--- src/rtl/ctrl_seq.sv ---
// Multi-cycle RV32I control sequencer: FETCH/DECODE/EXEC/MEM/WB with a shared memory port,
// datapath strobes, and sticky trap reporting (illegal opcode, SYSTEM, bus timeout).
module ctrl_seq #(
  parameter int unsigned MEM_TIMEOUT = 255
) (
  input  logic       clk,
  input  logic       rst,
  input  logic [6:0] opcode,
  input  logic       rd_w,
  input  logic       is_branch,
  input  logic       is_jmp,
  input  logic       br_taken,
  input  logic       mem_ack,
  output logic       mem_req,
  output logic       mem_we,
  output logic       mem_addr_sel,
  output logic       ir_we,
  output logic       mdr_we,
  output logic       pc_we,
  output logic       pc_sel,
  output logic       rf_we,
  output logic [1:0] rf_src,
  output logic       retire,
  output logic       trap,
  output logic [1:0] trap_cause
);

  localparam logic [6:0] OP_LUI    = 7'b0110111;
  localparam logic [6:0] OP_AUIPC  = 7'b0010111;
  localparam logic [6:0] OP_IMM    = 7'b0010011;
  localparam logic [6:0] OP_OP     = 7'b0110011;
  localparam logic [6:0] OP_JAL    = 7'b1101111;
  localparam logic [6:0] OP_JALR   = 7'b1100111;
  localparam logic [6:0] OP_BRANCH = 7'b1100011;
  localparam logic [6:0] OP_LOAD   = 7'b0000011;
  localparam logic [6:0] OP_STORE  = 7'b0100011;
  localparam logic [6:0] OP_MISC   = 7'b0001111;
  localparam logic [6:0] OP_SYSTEM = 7'b1110011;

  localparam logic [7:0] TIMEOUT = 8'(MEM_TIMEOUT);

  typedef enum logic [2:0] {
    S_FETCH  = 3'd0,
    S_DECODE = 3'd1,
    S_EXEC   = 3'd2,
    S_MEM    = 3'd3,
    S_WB     = 3'd4,
    S_TRAP   = 3'd5
  } state_t;

  state_t     r_state;
  state_t     w_next;
  logic [7:0] r_cnt;
  logic [1:0] r_cause;
  logic [1:0] w_cause_next;
  logic       r_gap;
  logic       w_is_store;

  assign w_is_store = (opcode == OP_STORE);

  // r_gap holds off a fetch for one cycle after any completed request (store ack -> FETCH).
  always_ff @(posedge clk) begin
    if (rst) begin
      r_state <= S_FETCH;
      r_cnt   <= 8'd0;
      r_cause <= 2'd0;
      r_gap   <= 1'b0;
    end else begin
      r_state <= w_next;
      r_cause <= w_cause_next;
      r_gap   <= mem_req & mem_ack;
      r_cnt   <= (mem_req && !mem_ack) ? r_cnt + 8'd1 : 8'd0;
    end
  end

  always_comb begin
    w_next       = r_state;
    w_cause_next = r_cause;
    mem_req      = 1'b0;
    mem_we       = 1'b0;
    mem_addr_sel = 1'b0;
    ir_we        = 1'b0;
    mdr_we       = 1'b0;
    pc_we        = 1'b0;
    pc_sel       = 1'b0;
    rf_we        = 1'b0;
    rf_src       = 2'd0;
    retire       = 1'b0;
    trap         = 1'b0;
    trap_cause   = 2'd0;

    case (r_state)
      S_FETCH: begin
        if (!r_gap) begin
          mem_req = 1'b1;
          if (mem_ack) begin
            ir_we  = 1'b1;
            w_next = S_DECODE;
          end else if (r_cnt == TIMEOUT) begin
            w_next       = S_TRAP;
            w_cause_next = 2'd3;
          end
        end
      end
      S_DECODE: begin
        case (opcode)
          OP_LUI, OP_AUIPC, OP_IMM, OP_OP, OP_JAL, OP_JALR,
          OP_BRANCH, OP_LOAD, OP_STORE, OP_MISC: w_next = S_EXEC;
          OP_SYSTEM: begin
            w_next       = S_TRAP;
            w_cause_next = 2'd2;
          end
          default: begin
            w_next       = S_TRAP;
            w_cause_next = 2'd1;
          end
        endcase
      end
      S_EXEC: begin
        if (opcode == OP_LOAD || w_is_store) begin
          w_next = S_MEM;
        end else if (is_branch) begin
          pc_we  = 1'b1;
          pc_sel = br_taken;
          retire = 1'b1;
          w_next = S_FETCH;
        end else if (is_jmp) begin
          rf_we  = 1'b1;
          rf_src = 2'd2;
          pc_we  = 1'b1;
          pc_sel = 1'b1;
          retire = 1'b1;
          w_next = S_FETCH;
        end else begin
          rf_we  = rd_w;
          pc_we  = 1'b1;
          retire = 1'b1;
          w_next = S_FETCH;
        end
      end
      S_MEM: begin
        mem_req      = 1'b1;
        mem_addr_sel = 1'b1;
        mem_we       = w_is_store;
        if (mem_ack) begin
          if (w_is_store) begin
            pc_we  = 1'b1;
            retire = 1'b1;
            w_next = S_FETCH;
          end else begin
            mdr_we = 1'b1;
            w_next = S_WB;
          end
        end else if (r_cnt == TIMEOUT) begin
          w_next       = S_TRAP;
          w_cause_next = 2'd3;
        end
      end
      S_WB: begin
        rf_we  = 1'b1;
        rf_src = 2'd1;
        pc_we  = 1'b1;
        retire = 1'b1;
        w_next = S_FETCH;
      end
      S_TRAP: begin
        trap       = 1'b1;
        trap_cause = r_cause;
      end
      default: w_next = S_FETCH;
    endcase

    // Reset abandons any request in flight: nothing is driven while rst is high.
    if (rst) begin
      mem_req      = 1'b0;
      mem_we       = 1'b0;
      mem_addr_sel = 1'b0;
      ir_we        = 1'b0;
      mdr_we       = 1'b0;
      pc_we        = 1'b0;
      pc_sel       = 1'b0;
      rf_we        = 1'b0;
      rf_src       = 2'd0;
      retire       = 1'b0;
      trap         = 1'b0;
      trap_cause   = 2'd0;
    end
  end

endmodule

--- config.mk ---
export PLATFORM = asap7
export DESIGN_NAME = ctrl_seq
export DESIGN_NICKNAME = d
export VERILOG_FILES = /design/src/rtl/ctrl_seq.sv
export SDC_FILE = /design/constraint.sdc
export NUM_CORES = 1
export LEC_CHECK = 0
export BUFFER_PORTS_ARGS = -buffer_cell BUFx2_ASAP7_75t_R
export CAP_MARGIN = 20
export CELL_PAD_IN_SITES_DETAIL_PLACEMENT = 0
export CELL_PAD_IN_SITES_GLOBAL_PLACEMENT = 1
export CORE_ASPECT_RATIO = 1.5
export CORE_MARGIN = 2
export CORE_UTILIZATION = 40
export CORNER = WC
export DETAILED_ROUTE_END_ITERATION = 7
export PLACE_DENSITY_LB_ADDON = 0.1
export SYNTH_ARGS = -nofsm -noshare
export SYNTH_HDL_FRONTEND = slang
export SYNTH_SLANG_ARGS = --single-unit
export TNS_END_PERCENT = 50
--- constraint.sdc ---
# times in ps, capacitances in fF
create_clock -name clk -period 520 [get_ports clk]
set_clock_uncertainty 15 [all_clocks]
set_input_delay 52 -clock clk [delete_from_list [all_inputs] [get_ports clk]]
set_output_delay 52 -clock clk [all_outputs]
set_load 1 [all_outputs]
--- asap7_excerpts/config.mk ---
# Some lines of asap7/config.mk
# The design's config.mk overrides what is set with ?=.
export DONT_USE_CELLS          = *x1p*_ASAP7* *xp*_ASAP7*
export DONT_USE_CELLS          += SDF* ICG*
export IO_PLACER_H             ?= M4
export IO_PLACER_V             ?= M5
export MIN_ROUTING_LAYER       ?= M2
export MIN_CLK_ROUTING_LAYER   ?= M4
export MAX_ROUTING_LAYER       ?= M7
--- asap7_excerpts/tech.lef ---
# Some lines of asap7/lef/asap7_tech_1x_201209.lef
LAYER M2
  TYPE ROUTING ;
  DIRECTION HORIZONTAL ;
  WIDTH 0.018 ;
  PITCH 0.045 0.036 ;
END M2
LAYER M3
  TYPE ROUTING ;
  DIRECTION VERTICAL ;
  PITCH 0.036 ;
  WIDTH 0.018 ;
END M3
LAYER M4
  TYPE ROUTING ;
  DIRECTION HORIZONTAL ;
  PITCH 0.048 ;
  WIDTH 0.024 ;
END M4
LAYER M5
  TYPE ROUTING ;
  DIRECTION VERTICAL ;
  PITCH 0.048 ;
  WIDTH 0.024 ;
END M5
LAYER M6
  TYPE ROUTING ;
  DIRECTION HORIZONTAL ;
  PITCH 0.064 ;
  WIDTH 0.032 ;
END M6
LAYER M7
  TYPE ROUTING ;
  DIRECTION VERTICAL ;
  PITCH 0.064 ;
  WIDTH 0.032 ;
  TYPE ROUTING ;
  DIRECTION VERTICAL ;
END M7
# Some lines of asap7/lef/asap7sc7p5t_28_R_1x_220121a.lef
SITE asap7sc7p5t
  CLASS CORE ;
  SIZE 0.054 BY 0.270 ;
END asap7sc7p5t
--- asap7_excerpts/setRC.tcl ---
# Some lines of asap7/setRC.tcl
# Resistance in kohm and capacitance in fF, per um of wire. Final timing uses extracted values instead.
set_layer_rc -layer M2 -resistance 4.62311E-02 -capacitance 1.84542E-01
set_layer_rc -layer M3 -resistance 3.63251E-02 -capacitance 1.53955E-01
set_layer_rc -layer M4 -resistance 2.03083E-02 -capacitance 1.89434E-01
set_layer_rc -layer M5 -resistance 1.93005E-02 -capacitance 1.71593E-01
set_layer_rc -layer M6 -resistance 1.18619E-02 -capacitance 1.76146E-01
set_layer_rc -layer M7 -resistance 1.25311E-02 -capacitance 1.47030E-01
set_wire_rc -signal -resistance 3.23151E-02 -capacitance 1.73323E-01
set_wire_rc -clock -resistance 5.13971E-02 -capacitance 1.44549E-01
--- asap7_excerpts/cells.lib ---
/* An excerpt, not the whole library; the values are those that the flow read. Cells: for some kinds
   of gate, the type with the most instances after synthesis of run 1. Some cells of the worst setup
   path after synthesis of run 1 are included. Delay tables are given for some arcs of that path,
   cut to the rows and columns near its slews and loads. Of an arc's conditions, only those that set
   its delay on the path are kept. The other tables are samples, cut to their first index points.
   All files have the units and conditions of the first. Everything else is left out. */
/* asap7/lib/NLDM/asap7sc7p5t_AO_RVT_SS_nldm_211120.lib.gz */
library (asap7sc7p5t_AO_RVT_SS_nldm_211120) {
  delay_model : table_lookup;
  capacitive_load_unit (1,ff);
  leakage_power_unit : "1pW";
  time_unit : "1ps";
  voltage_unit : "1V";
  input_threshold_pct_fall : 50;
  input_threshold_pct_rise : 50;
  nom_temperature : 100;
  nom_voltage : 0.63;
  output_threshold_pct_fall : 50;
  output_threshold_pct_rise : 50;
  slew_lower_threshold_pct_fall : 10;
  slew_lower_threshold_pct_rise : 10;
  slew_upper_threshold_pct_fall : 90;
  slew_upper_threshold_pct_rise : 90;
  operating_conditions (PVT_0P63V_100C) {
    process : 1;
    temperature : 100;
    voltage : 0.63;
  }
  lu_table_template (delay_template_7x7_x1) {
    variable_1 : input_net_transition;
    variable_2 : total_output_net_capacitance;
  }
  cell (AO21x1_ASAP7_75t_R) {
    area : 0.08748;
    leakage_power () {
      value : 1595.57;
    }
    pin (Y) {
      direction : output;
      function : "(A1 * A2) + (B)";
      timing () {
        related_pin : "A2";
        timing_sense : positive_unate;
        timing_type : combinational;
        cell_fall (delay_template_7x7_x1) {
          index_1 ("10, 20");
          index_2 ("1.44, 2.88, 5.76");
          values ( \
            "34.3991, 42.2846, 56.7174", \
            "37.2763, 45.1823, 59.6192" \
          );
        }
      }
      timing () {
        related_pin : "B";
        timing_sense : positive_unate;
        timing_type : combinational;
        when : "(!A1 * A2)";
        cell_fall (delay_template_7x7_x1) {
          index_1 ("20, 40, 80");
          index_2 ("0.72, 1.44");
          values ( \
            "34.9007, 39.5338", \
            "39.6074, 44.2429", \
            "46.4002, 51.3717" \
          );
        }
      }
    }
    pin (A1) {
      direction : input;
      capacitance : 0.514506;
    }
    pin (A2) {
      direction : input;
      capacitance : 0.528252;
    }
    pin (B) {
      direction : input;
      capacitance : 0.529141;
    }
  }
}
/* asap7/lib/NLDM/asap7sc7p5t_INVBUF_RVT_SS_nldm_220122.lib.gz */
library (asap7sc7p5t_INVBUF_RVT_SS_nldm_211120) {
  lu_table_template (delay_template_7x7_x1) {
    variable_1 : input_net_transition;
    variable_2 : total_output_net_capacitance;
  }
  cell (BUFx2_ASAP7_75t_R) {
    area : 0.0729;
    pin (Y) {
      direction : output;
      function : "A";
      timing () {
        related_pin : "A";
        timing_sense : positive_unate;
        timing_type : combinational;
        cell_fall (delay_template_7x7_x1) {
          index_1 ("20, 40");
          index_2 ("1.44, 2.88, 5.76");
          values ( \
            "32.9584, 37.607, 45.5072", \
            "39.9892, 44.6455, 52.5143" \
          );
        }
      }
    }
    pin (A) {
      direction : input;
      capacitance : 0.5065;
    }
  }
  cell (INVx1_ASAP7_75t_R) {
    area : 0.04374;
    leakage_power () {
      value : 707.158;
    }
    pin (Y) {
      direction : output;
      function : "!A";
    }
    pin (A) {
      direction : input;
      capacitance : 0.578766;
    }
  }
}
/* asap7/lib/NLDM/asap7sc7p5t_SEQ_RVT_SS_nldm_220123.lib */
library (asap7sc7p5t_SEQ_RVT_SS_nldm_220123) {
  power_lut_template (passive_power_template_7x1) {
    variable_1 : input_transition_time;
  }
  cell (DFFHQNx1_ASAP7_75t_R) {
    area : 0.2916;
    leakage_power () {
      value : 3148.24;
    }
    pin (QN) {
      direction : output;
      function : "IQN";
    }
    pin (CLK) {
      direction : input;
      capacitance : 0.446638;
      internal_power () {
        when : "(!D * !QN)";
        fall_power (passive_power_template_7x1) {
          index_1 ("5, 10");
          values ( \
            "0.451302, 0.449199" \
          );
        }
      }
    }
    pin (D) {
      direction : input;
      capacitance : 0.524726;
    }
    ff (IQN,IQNN) {
      clocked_on : "CLK";
      next_state : "!D";
    }
  }
}
/* asap7/lib/NLDM/asap7sc7p5t_SIMPLE_RVT_SS_nldm_211120.lib.gz */
library (asap7sc7p5t_SIMPLE_RVT_SS_nldm_211120) {
  lu_table_template (delay_template_7x7_x1) {
    variable_1 : input_net_transition;
    variable_2 : total_output_net_capacitance;
  }
  cell (AND3x1_ASAP7_75t_R) {
    area : 0.08748;
    leakage_power () {
      value : 1507.8;
    }
    pin (Y) {
      direction : output;
      function : "(A * B * C)";
    }
    pin (A) {
      direction : input;
      capacitance : 0.548668;
    }
    pin (B) {
      direction : input;
      capacitance : 0.511133;
    }
    pin (C) {
      direction : input;
      capacitance : 0.510343;
    }
  }
  cell (AND4x1_ASAP7_75t_R) {
    area : 0.10206;
    pin (Y) {
      direction : output;
      function : "(A * B * C * D)";
      timing () {
        related_pin : "D";
        timing_sense : positive_unate;
        timing_type : combinational;
        cell_fall (delay_template_7x7_x1) {
          index_1 ("10, 20, 40");
          index_2 ("1.44, 2.88");
          values ( \
            "29.3739, 36.844", \
            "32.9311, 40.3888", \
            "39.6802, 47.1452" \
          );
        }
      }
    }
    pin (A) {
      direction : input;
      capacitance : 0.553061;
    }
    pin (B) {
      direction : input;
      capacitance : 0.510941;
    }
    pin (C) {
      direction : input;
      capacitance : 0.507309;
    }
    pin (D) {
      direction : input;
      capacitance : 0.526481;
    }
  }
  cell (NAND2x1_ASAP7_75t_R) {
    area : 0.08748;
    pin (Y) {
      direction : output;
      function : "(!A) + (!B)";
      timing () {
        related_pin : "A";
        timing_sense : negative_unate;
        timing_type : combinational;
        cell_fall (delay_template_7x7_x1) {
          index_1 ("5, 10");
          index_2 ("1.44, 2.88");
          values ( \
            "13.6025, 19.934", \
            "15.2586, 21.6163" \
          );
        }
      }
    }
    pin (A) {
      direction : input;
      capacitance : 0.924899;
    }
    pin (B) {
      direction : input;
      capacitance : 0.924444;
    }
  }
  cell (OR5x1_ASAP7_75t_R) {
    area : 0.11664;
    pin (Y) {
      direction : output;
      function : "(A) + (B) + (C) + (D) + (E)";
      timing () {
        related_pin : "E";
        timing_sense : positive_unate;
        timing_type : combinational;
        cell_fall (delay_template_7x7_x1) {
          index_1 ("20, 40");
          index_2 ("0.72, 1.44, 2.88");
          values ( \
            "73.7134, 80.7947, 91.9709", \
            "76.7967, 83.8743, 95.0801" \
          );
        }
      }
    }
    pin (A) {
      direction : input;
      capacitance : 0.483058;
    }
    pin (B) {
      direction : input;
      capacitance : 0.434739;
    }
    pin (C) {
      direction : input;
      capacitance : 0.433194;
    }
    pin (D) {
      direction : input;
      capacitance : 0.434474;
    }
    pin (E) {
      direction : input;
      capacitance : 0.47167;
    }
  }
}
# Cells and area after synthesis of run 1, for the excerpt's cell types
# cell_type count total_area_um2
set synth_cells_by_type {}
lappend synth_cells_by_type {AND3x1 16 1.400}
lappend synth_cells_by_type {DFFHQNx1 14 4.082}
lappend synth_cells_by_type {INVx1 12 0.525}
lappend synth_cells_by_type {AO21x1 11 0.962}
lappend synth_cells_by_type {NAND2x1 10 0.875}
lappend synth_cells_by_type {BUFx2 5 0.364}
lappend synth_cells_by_type {OR5x1 3 0.350}
lappend synth_cells_by_type {AND4x1 2 0.204}
lappend synth_cells_by_type {{other types (19)} 53 5.584}
lappend synth_cells_by_type {{all cells} 126 14.347}

# Cell delays on the worst setup path before layout of run 1
# OpenSTA, ideal clock, no wires.
dict set report synth_launch {
  path_kind {input-to-output}
  input_arrival_ps 52.0
}
# cell_type pins edges in_slew_ps fanout load_cap_fF cell_delay_ps
set synth_path_arcs {}
lappend synth_path_arcs {NAND2x1 A->Y rise->fall 0.0 5 2.35 15.9}
lappend synth_path_arcs {OR5x1 E->Y fall->fall 26.2 1 0.51 72.6}
lappend synth_path_arcs {BUFx2 A->Y fall->fall 23.8 7 4.82 44.3}
lappend synth_path_arcs {AND4x1 D->Y fall->fall 31.1 3 1.53 37.1}
lappend synth_path_arcs {AO21x1 B->Y fall->fall 20.8 1 0.53 33.9}
lappend synth_path_arcs {AO21x1 A2->Y fall->fall 13.5 2 1.51 35.8}
lappend synth_path_arcs {BUFx2 A->Y fall->fall 23.6 1 1.00 32.8}
dict set report synth_path_end {
  arrival_time_ps 324.3
  required_ps 453.0
  setup_slack_ps 128.7
}

==> summary.txt, run 1 <==
Critical path
  • Slowest stage cell, crit path: DFFHQNx1
  • CP Cell Sequence: NOR2x1 -> AND3x1 -> AO21x1 -> AO21x1 -> BUFx2
  • CP delay by family, top: flip-flops
  • Crit-path max FO: 10
  • Max incr delay on CP: 134 ps
  • WP buf/inv: 1
  • R2r setup slk: approximately 110 ps
  • Cell mode on critical path: AO21x1
  • Worst Setup Start Kind: register
  • Critical path class: register to output pin
  • Worst path arrival time: roughly 420 ps
  • Crit end category: output pin
  • Required time worst endpoint: 453 ps

Placed design
  • Final RePlAce weighted congestion: roughly 0.53
  • Port Buffer Count: 27
  • DPL Wire Length: 274.1 um

Outcome
  • Outcome: completed

Global route
  • First-pass GRT wire length: between 500 and 600 um
  • Gr ovfl total: 0
  • Number of global-route vias before repair: about 1,200
  • GRT Util Overall: between 4 and 5%
  • Largest net degree at the start of global routing: 12

Drt
  • Vias per cell: roughly 5.7
  • First-pass DRT Iterations: 2
  • Vias: approximately 1,200
  • Drt wl/cell: about 1.6 um
  • Residual DRC: 0
  • Final wirelength: between 300 and 400 um
  • Final ANT Viol Nets: 0
  • Initial DRC count: 21

STA
  • Setup-failing EPs final: 0
  • Fmax: 2068 MHz
  • Crit path time final: roughly 480 ps
  • Hold_ws: around 2.4 ps
  • Hold Fails Final Rpt: 0
  • RSZ-0062 raised after global routing: false
  • Worst Max-Slew Pin Slew: 124.6 ps
  • Worst rel slew slack: roughly three fifths
  • Setup total negative slack: 0 ps
  • Slew Viols, Final: 0
  • Tcrit/Tclk final: 92.97%

Synthesis
  • Netlist Area Pre-Place: 14.35 um2
  • Mapped Cells: 126
  • Top FF cell, synth: DFFHQNx1
  • Most frequent cells after synthesis: 16 x AND3x1, 14 x DFFHQNx1, 12 x INVx1, 11 x AO21x1
  • Syn. warnings: 1
  • Mean Syn Cell Area: between 0.1 and 0.15 um2
  • Sequential area share after synthesis: between 20% and 30%
  • Top cell type's share of synthesized area: 28.46%
  • Syn_nets: 140
  • Yosys cell types: 27
  • Cell taking the most area after synthesis: DFFHQNx1
  • Post-synth ARST share: 0%
  • Synth area leaders: DFFHQNx1 28%, AND3x1 9.8%, AO21x1 6.7%
  • Top-count cell post-synth: AND3x1
  • Seq cells post-synth: 14

Floorplanning
  • Die footprint: between 100 and 150 um2
  • Initial Util: between 40% and 50%
  • Die width: 8.889 um
  • I/O pin cnt: 28
  • Num rows: 26
  • Die height: about 11 um
  • Core area: about 34 um2

Final layout
  • Ant diodes: 0
  • Post-layout util: 52.46%
  • Final #Nets: approximately 170
  • Layout Area Growth over Synthesis: 23.37%
  • Share of post-route cells with drive strength above 1: 37.75%

Clocking
  • TritonCTS clock tree: built
  • # hold bufs at CTS: 0
  • Clk buf depth: 2
  • Clk pin slew, worst setup/hold paths: ~43 ps
  • CTS Root Cell: BUFx2
  • Post-CTS sizing: 0
  • Sinks on Clock Net: 14
  • # H-tree levels: 1
  • Post-CTS Setup Inserts: 0
  • Number of CTS-inserted buffers: 3
  • Skew-Pair Late Insertion Delay: ~64 ps

Job
  • Max-Cap Viols: 0

Hold path
  • Hold Crit Class: input pin to register

Power
  • Maximum vdd drop: 0.001272 V
  • Lkg Pwr: between 0.2 and 0.25 uW
  • PwrDens: roughly 4400 nW/um2
report_power, final:
part	total (uW)	switching, uW	internal [uW]
registers	33.2	3.53	29.6
logic	29.2	14.2	14.8
clock network	15.8	8.47	7.34
final timing paths:
path	from	to	cells after the start
setup / recovery	r_state[0]$_SDFFE_PP0P_	retire	5
hold / removal	rst	r_cause[0]$_SDFFE_PP0P_	2
setup reg to reg	r_state[0]$_SDFFE_PP0P_	r_cnt[3]$_SDFF_PP0_	4
hold reg to reg	r_cnt[3]$_SDFF_PP0_	r_cnt[3]$_SDFF_PP0_	2
cells in the final DEF, fill, tap and decap left out, drive strengths merged, types with 2 or more instances in the layout:
| master | synthesis | layout |
|---|---|---|
| OR5 | 3 | 3 |
| OAI21 | 3 | 3 |
| NAND2 | 10 | 10 |
| AOI211 | 2 | 2 |
| AO21 | 11 | 11 |
| AND2 | 10 | 10 |
| DFFHQN | 14 | 14 |
| OA21 | 2 | 2 |
| XOR2 | 2 | 2 |
| OR3 | 4 | 4 |
| BUF | 7 | 32 |
| OR4 | 5 | 5 |
| OR2 | 8 | 8 |
| AND4 | 2 | 2 |
| AND3 | 16 | 16 |
| INV | 12 | 12 |
| NOR2 | 8 | 8 |
logic make-up (layout without fill, tap and decap cells):
logic type | count (synthesis) | count (layout) | synth area share (%)
flops | 14 | 14 | 28.46
compound gates | 25 | 25 | 20.02
buf+inv | 19 | 44 | 7.419
simple gates | 66 | 66 | 41.87
xor+xnor | 2 | 2 | 2.236
routing by layer:
metal  GRT usage, %  vias to the layer above  routed length [um]
M7                0                        -                   0
M3            9.417                       51                 174
M5            2.263                        0                  34
M6                0                        0                   0
M2            6.321                      602                  95
M1                -                      485                   -
M4            1.675                       25                  19
state kept, by name, indices dropped and copies added, names as in the netlist:
register  flops
r_cause       2
r_cnt         8
r_gap         1
r_state       3
metrics by stage:
stage	instances	instance area, um2	power, uW	worst slack (ps)
detailed placement	199	17.36	63.36	92.60
floorplan	126	14.35	58.42	128.7
global placement	199	17.36	63.28	96.65
finish	203	17.70	78.19	36.54
global route	203	17.70	81.32	18.44
CTS	203	17.70	78.60	35.76
area by class of cell:
cell class | count | area, um2
Fill cell | 206 | 16.04
Multi-Input combinational cell | 93 | 9.200
Sequential cell | 14 | 4.082
Timing Repair Buffer | 28 | 2.041
Tap cell | 52 | 1.516
Inverter | 12 | 0.5249
Clock buffer | 4 | 0.3353
No activity file was read; power rests on OpenSTA's default activity.
==> run 2: changes to the inputs <==
--- a/config.mk
+++ b/config.mk
@@ -5,15 +5,17 @@
 export SDC_FILE = /design/constraint.sdc
 export NUM_CORES = 1
 export LEC_CHECK = 0
+export ABC_AREA = 1
 export BUFFER_PORTS_ARGS = -buffer_cell BUFx2_ASAP7_75t_R
 export CAP_MARGIN = 20
 export CELL_PAD_IN_SITES_DETAIL_PLACEMENT = 0
 export CELL_PAD_IN_SITES_GLOBAL_PLACEMENT = 1
 export CORE_ASPECT_RATIO = 1.5
 export CORE_MARGIN = 2
-export CORE_UTILIZATION = 40
+export CORE_UTILIZATION = 41
 export CORNER = WC
 export DETAILED_ROUTE_END_ITERATION = 7
+export GPL_TIMING_DRIVEN = 0
 export PLACE_DENSITY_LB_ADDON = 0.1
 export SYNTH_ARGS = -nofsm -noshare
 export SYNTH_HDL_FRONTEND = slang
==> run 2 against run 1 <==
First-iteration DRC count shrank 71%. Clock-buffer cell count stayed put. Maximum frequency is 3.0% lower. Largest cell class unchanged. Wire length down 5.9%. Clock power fell by 3%. Final area increased by 12%. Total power rose by 14%. Critical endpoint unchanged. Register-to-register slack improved by 5 ps.
==> summary.txt, run 2 <==
Outcome
  • Outcome: completed

STA
  • Setup-failing EPs final: 0 (unchanged)
  • Setup total negative slack: 0 ps (unchanged)
  • Tcrit/Tclk final: 95.89% (+2.9 points)
  • Fmax: 2006 MHz (-3.0%)
  • RSZ-0062 raised after global routing: false
  • Hold Fails Final Rpt: 0 (unchanged)
  • Worst Max-Slew Pin Slew: 86.78 ps (-37.86 ps)
  • Worst rel slew slack: 72.88% (+12 points)
  • Slew Viols, Final: 0 (unchanged)
  • Crit path time final: 498.6 ps (+15.14 ps)

Drt
  • DRT M2 WL: 92 um (-3.2%)
  • Residual DRC: 0 (unchanged)
  • Vias: 1,145 (-1.5%)
  • Vias per cell: 5.044 (-12%)
  • Final wirelength: 305 um (-5.9%)
  • Drt wl/cell: 1.344 um (-16%)
  • First-pass DRT Iterations: 3 (+1)
  • DR WL M4: 26 um (+37%)
  • M3 Routed Length: 172 um (-1.1%)
  • Initial DRC count: 6 (-71%)
  • Final ANT Viol Nets: 0 (unchanged)

Synthesis
  • Syn. warnings: 1 (unchanged)
  • Compound-Gate Fraction of Synth Area: 19.21% (-0.81 points)
  • Post-synthesis adder-cell area fraction: 0% (unchanged)
  • Mean Syn Cell Area: 0.1128 um2 (-0.95%)
  • Yosys cell types: 26 (-3.7%)
  • Syn_nets: 154 (+10%)
  • Mapped Cells: 140 (+11%)
  • Sequential area share after synthesis: 25.85% (-2.6 points)
  • Post-synth ARST share: 0% (unchanged)
  • Simple-gate share of the synthesized area: 46.17% (+4.3 points)
  • Synth area leaders: DFFHQNx1 26%, NOR2x1 12%, NAND2x1 8.3%
  • Xor and xnor fraction of the mapped netlist area: 0% (-2.2 points)
  • Most frequent cells after synthesis: 21 x NOR2x1, 18 x INVx1, 15 x NAND2x1, 14 x DFFHQNx1, 12 x AND2x2
  • Largest family of logic cells by synthesized area: simple AND/OR/NAND/NOR gates
  • Cell taking the most area after synthesis: DFFHQNx1
  • Top-count cell post-synth: NOR2x1
  • Netlist Area Pre-Place: 15.79 um2 (+10%)
  • Top cell type's share of synthesized area: 25.85% (-2.6 points)
  • Top FF cell, synth: DFFHQNx1
  • Seq cells post-synth: 14 (unchanged)

Clocking
  • Skew-Pair Late Insertion Delay: 62 ps (-2 ps)
  • Clk pin slew, worst setup/hold paths: 40 ps (-3 ps)
  • Clk buf depth: 2 (unchanged)
  • CTS Root Cell: BUFx2
  • TritonCTS clock tree: built
  • Sinks on Clock Net: 14 (unchanged)
  • Post-CTS sizing: 0 (unchanged)
  • Number of CTS-inserted buffers: 3 (unchanged)
  • # H-tree levels: 1 (unchanged)

Critical path
  • Max incr delay on CP: 111 ps (-23 ps)
  • Worst path arrival time: 432 ps (+15 ps)
  • Reg2reg start: r_state[0]$_SDFFE_PP0P_
  • Slowest stage cell, crit path: DFFHQNx1
  • Worst Reg2Reg Path Length in Cells: 9 (+5)
  • Worst Setup Start Kind: register
  • Crit-path max FO: 5 (-5)
  • Critical R2R Capture: r_cnt[5]$_SDFF_PP0_
  • R2r setup slk: 113 ps (+5 ps)
  • Crit end category: output pin
  • Required time worst endpoint: 453 ps (about the same)
  • Critical path class: register to output pin
  • CP Cell Sequence: INVx3 -> NAND2x2 -> NOR2x2 -> AND2x2 -> AO21x1 -> AO21x1 -> BUFx2 -> BUFx2

Power
  • Clk network pwr share: 17.3% (-2.9 points)
  • PwrDens: 4495 nW/um2 (+1.8%)
  • Sequential Power Share: 38.7% (-3.8 points)
  • Comb pwr share: 44.0% (+6.7 points)
  • Lkg Pwr: 0.2443 uW (+14%)
  • P_sw: 32.80 uW (+25%)
  • Maximum vdd drop: 0.001770 V (+39%)
  • Cell-internal power: 56.03 uW (+8.2%)
  • Sw Share: 36.82% (+3.3 points)

Final layout
  • Most common cell after layout, fill and taps aside: BUFx2
  • Fillers: 243 (+18%)
  • Most frequent cells in the layout: 34 x BUFx2, 21 x NOR2x1, 18 x INVx1
  • Biggest register: r_cnt
  • Max reg flops: 8 (unchanged)
  • Largest registers: r_cnt: 8 flops, r_state: 3 flops, r_cause: 2 flops
  • Layout Area Growth over Synthesis: 25.49%
  • FF+latch area: 4.082 um2 (unchanged)
  • Non-Filler Instances: 227 (+12%)
  • Share of post-route cells with drive strength above 1: 36.99% (-0.75 points)
  • Ant diodes: 0 (unchanged)
  • Final #Nets: 188 (+13%)
  • Multi-input logic area: 10.32 um2 (+12%)

Placed design
  • DPL Wire Length: 277.5 um (+1.2%)
  • Inst Count DP: 220 (+11%)
  • Final RePlAce weighted congestion: 0.5385 (+2.2%)
  • Port Buffer Count: 26 (-3.7%)

Floorplanning
  • Die height: 11.60 um (+2.4%)
  • Die width: 9.067 um (+2.0%)
  • Core area: 36.22 um2 (+7.3%)
  • Die footprint: 105.2 um2 (+4.4%)
  • Initial Util: 43.60% (+1.1 points)
  • I/O pin cnt: 28 (unchanged)
  • Num rows: 27 (+3.8%)

Hold path
  • Hold path depth: 2 (unchanged)
  • Hold Crit Class: input pin to register
  • Hold EP: r_gap$_SDFF_PP0_
  • Hold_sp: mem_ack

Global route
  • Largest net degree at the start of global routing: 10 (-2)
  • First-pass GRT wire length: 523 um (-2.1%)
  • Number of global-route vias before repair: 1,191 (unchanged)
  • Gr ovfl total: 0 (unchanged)
  • GRT Util Overall: 3.778% (-0.30 points)

Job
  • Max-Cap Viols: 0 (unchanged)
==> run 2: cell count changes after synthesis, sizes merged, moves of 4 or more <==
cell / previous run / this run
INV: 12 / 21
NAND2: 10 / 17
OR2: 8 / 1
OR4: 5 / 0
NOR2: 8 / 22
AO21: 11 / 6
NAND3: 0 / 4
AND3: 16 / 9
OAI21: 3 / 7
AOI21: 1 / 8
==> run 2: power groups by stage <==
stage	sequential [uW]	clock [uW]	combinational [uW]
2_1_floorplan	35.2	0	31.4
3_5_place_dp	35.8	0	38.0
3_3_place_gp	35.7	0	37.6
6_report	34.4	15.4	39.2
4_1_cts	34.6	15.7	38.2
5_1_grt	34.8	16.2	41.5
==> run 2: layer usage <==
layer	track usage [%]	up-vias	share of wire, %
M1	-	514	-
M2	5.739	581	30
M3	8.698	36	56
M4	1.747	14	8.5
M5	1.944	0	4.6
M6	0	0	0
M7	0	-	0
==> run 2: layout make-up <==
type | instances | share of cell area, %
inverters | 21 | 4.930
multi-input cells | 101 | 52.10
well taps | 54 | 7.947
plain buffers | 4 | 2.060
repair buffers | 29 | 10.67
flip-flops and latches | 14 | 20.60
clock buffers | 4 | 1.692
==> run 2: cell families after synthesis <==
| family | count (synthesis) |
|---|---|
| and+or+nand+nor | 74 |
| AOI/OAI and AO/OA | 27 |
| DFF | 14 |
| buffers and inverters | 25 |
==> run 2: worst max path at each step <==
stage,startpoint,end,slack (ps)
finish,r_state[0]$_SDFFE_PP0P_,retire,21
CTS,r_state[0]$_SDFFE_PP0P_,retire,16
floorplan,r_state[0]$_SDFFE_PP0P_,r_cnt[7]$_SDFF_PP0_,135
global route,r_state[0]$_SDFFE_PP0P_,retire,5
detailed placement,r_state[0]$_SDFFE_PP0P_,retire,94
global placement,r_state[0]$_SDFFE_PP0P_,retire,97
==> run 2: critical path: cells and delay by family (launching register included) <==
kind | cells | cell delay, ps
AND/OR/NAND/NOR | 3 | 106
flip-flops | 1 | 111
buffers and inverters | 3 | 84
AO/OA/AOI/OAI | 2 | 67
==> run 2: repair_timing <==
action,CTS,global route
hold buffers,1,0
endpoints found under the hold margin,1,0
setup buffers,0,2
endpoints found under the setup margin,0,1
==> run 2: through the flow <==
step / util (%) / total power [uW] / setup WS (ps) / hold WS, ps / area, um2
floorplan: - / 66.67 / 134.6 / 47.93 / 15.79
global placement: 53.18 / 73.31 / 96.56 / 62.57 / 19.26
detailed placement: 53.18 / 73.74 / 93.86 / 63.46 / 19.26
CTS: 54.31 / 88.44 / 15.63 / 8.914 / 19.67
global route: 54.71 / 92.49 / 4.641 / 7.501 / 19.81
finish: 54.71 / 89.07 / 21.40 / 10.05 / 19.81
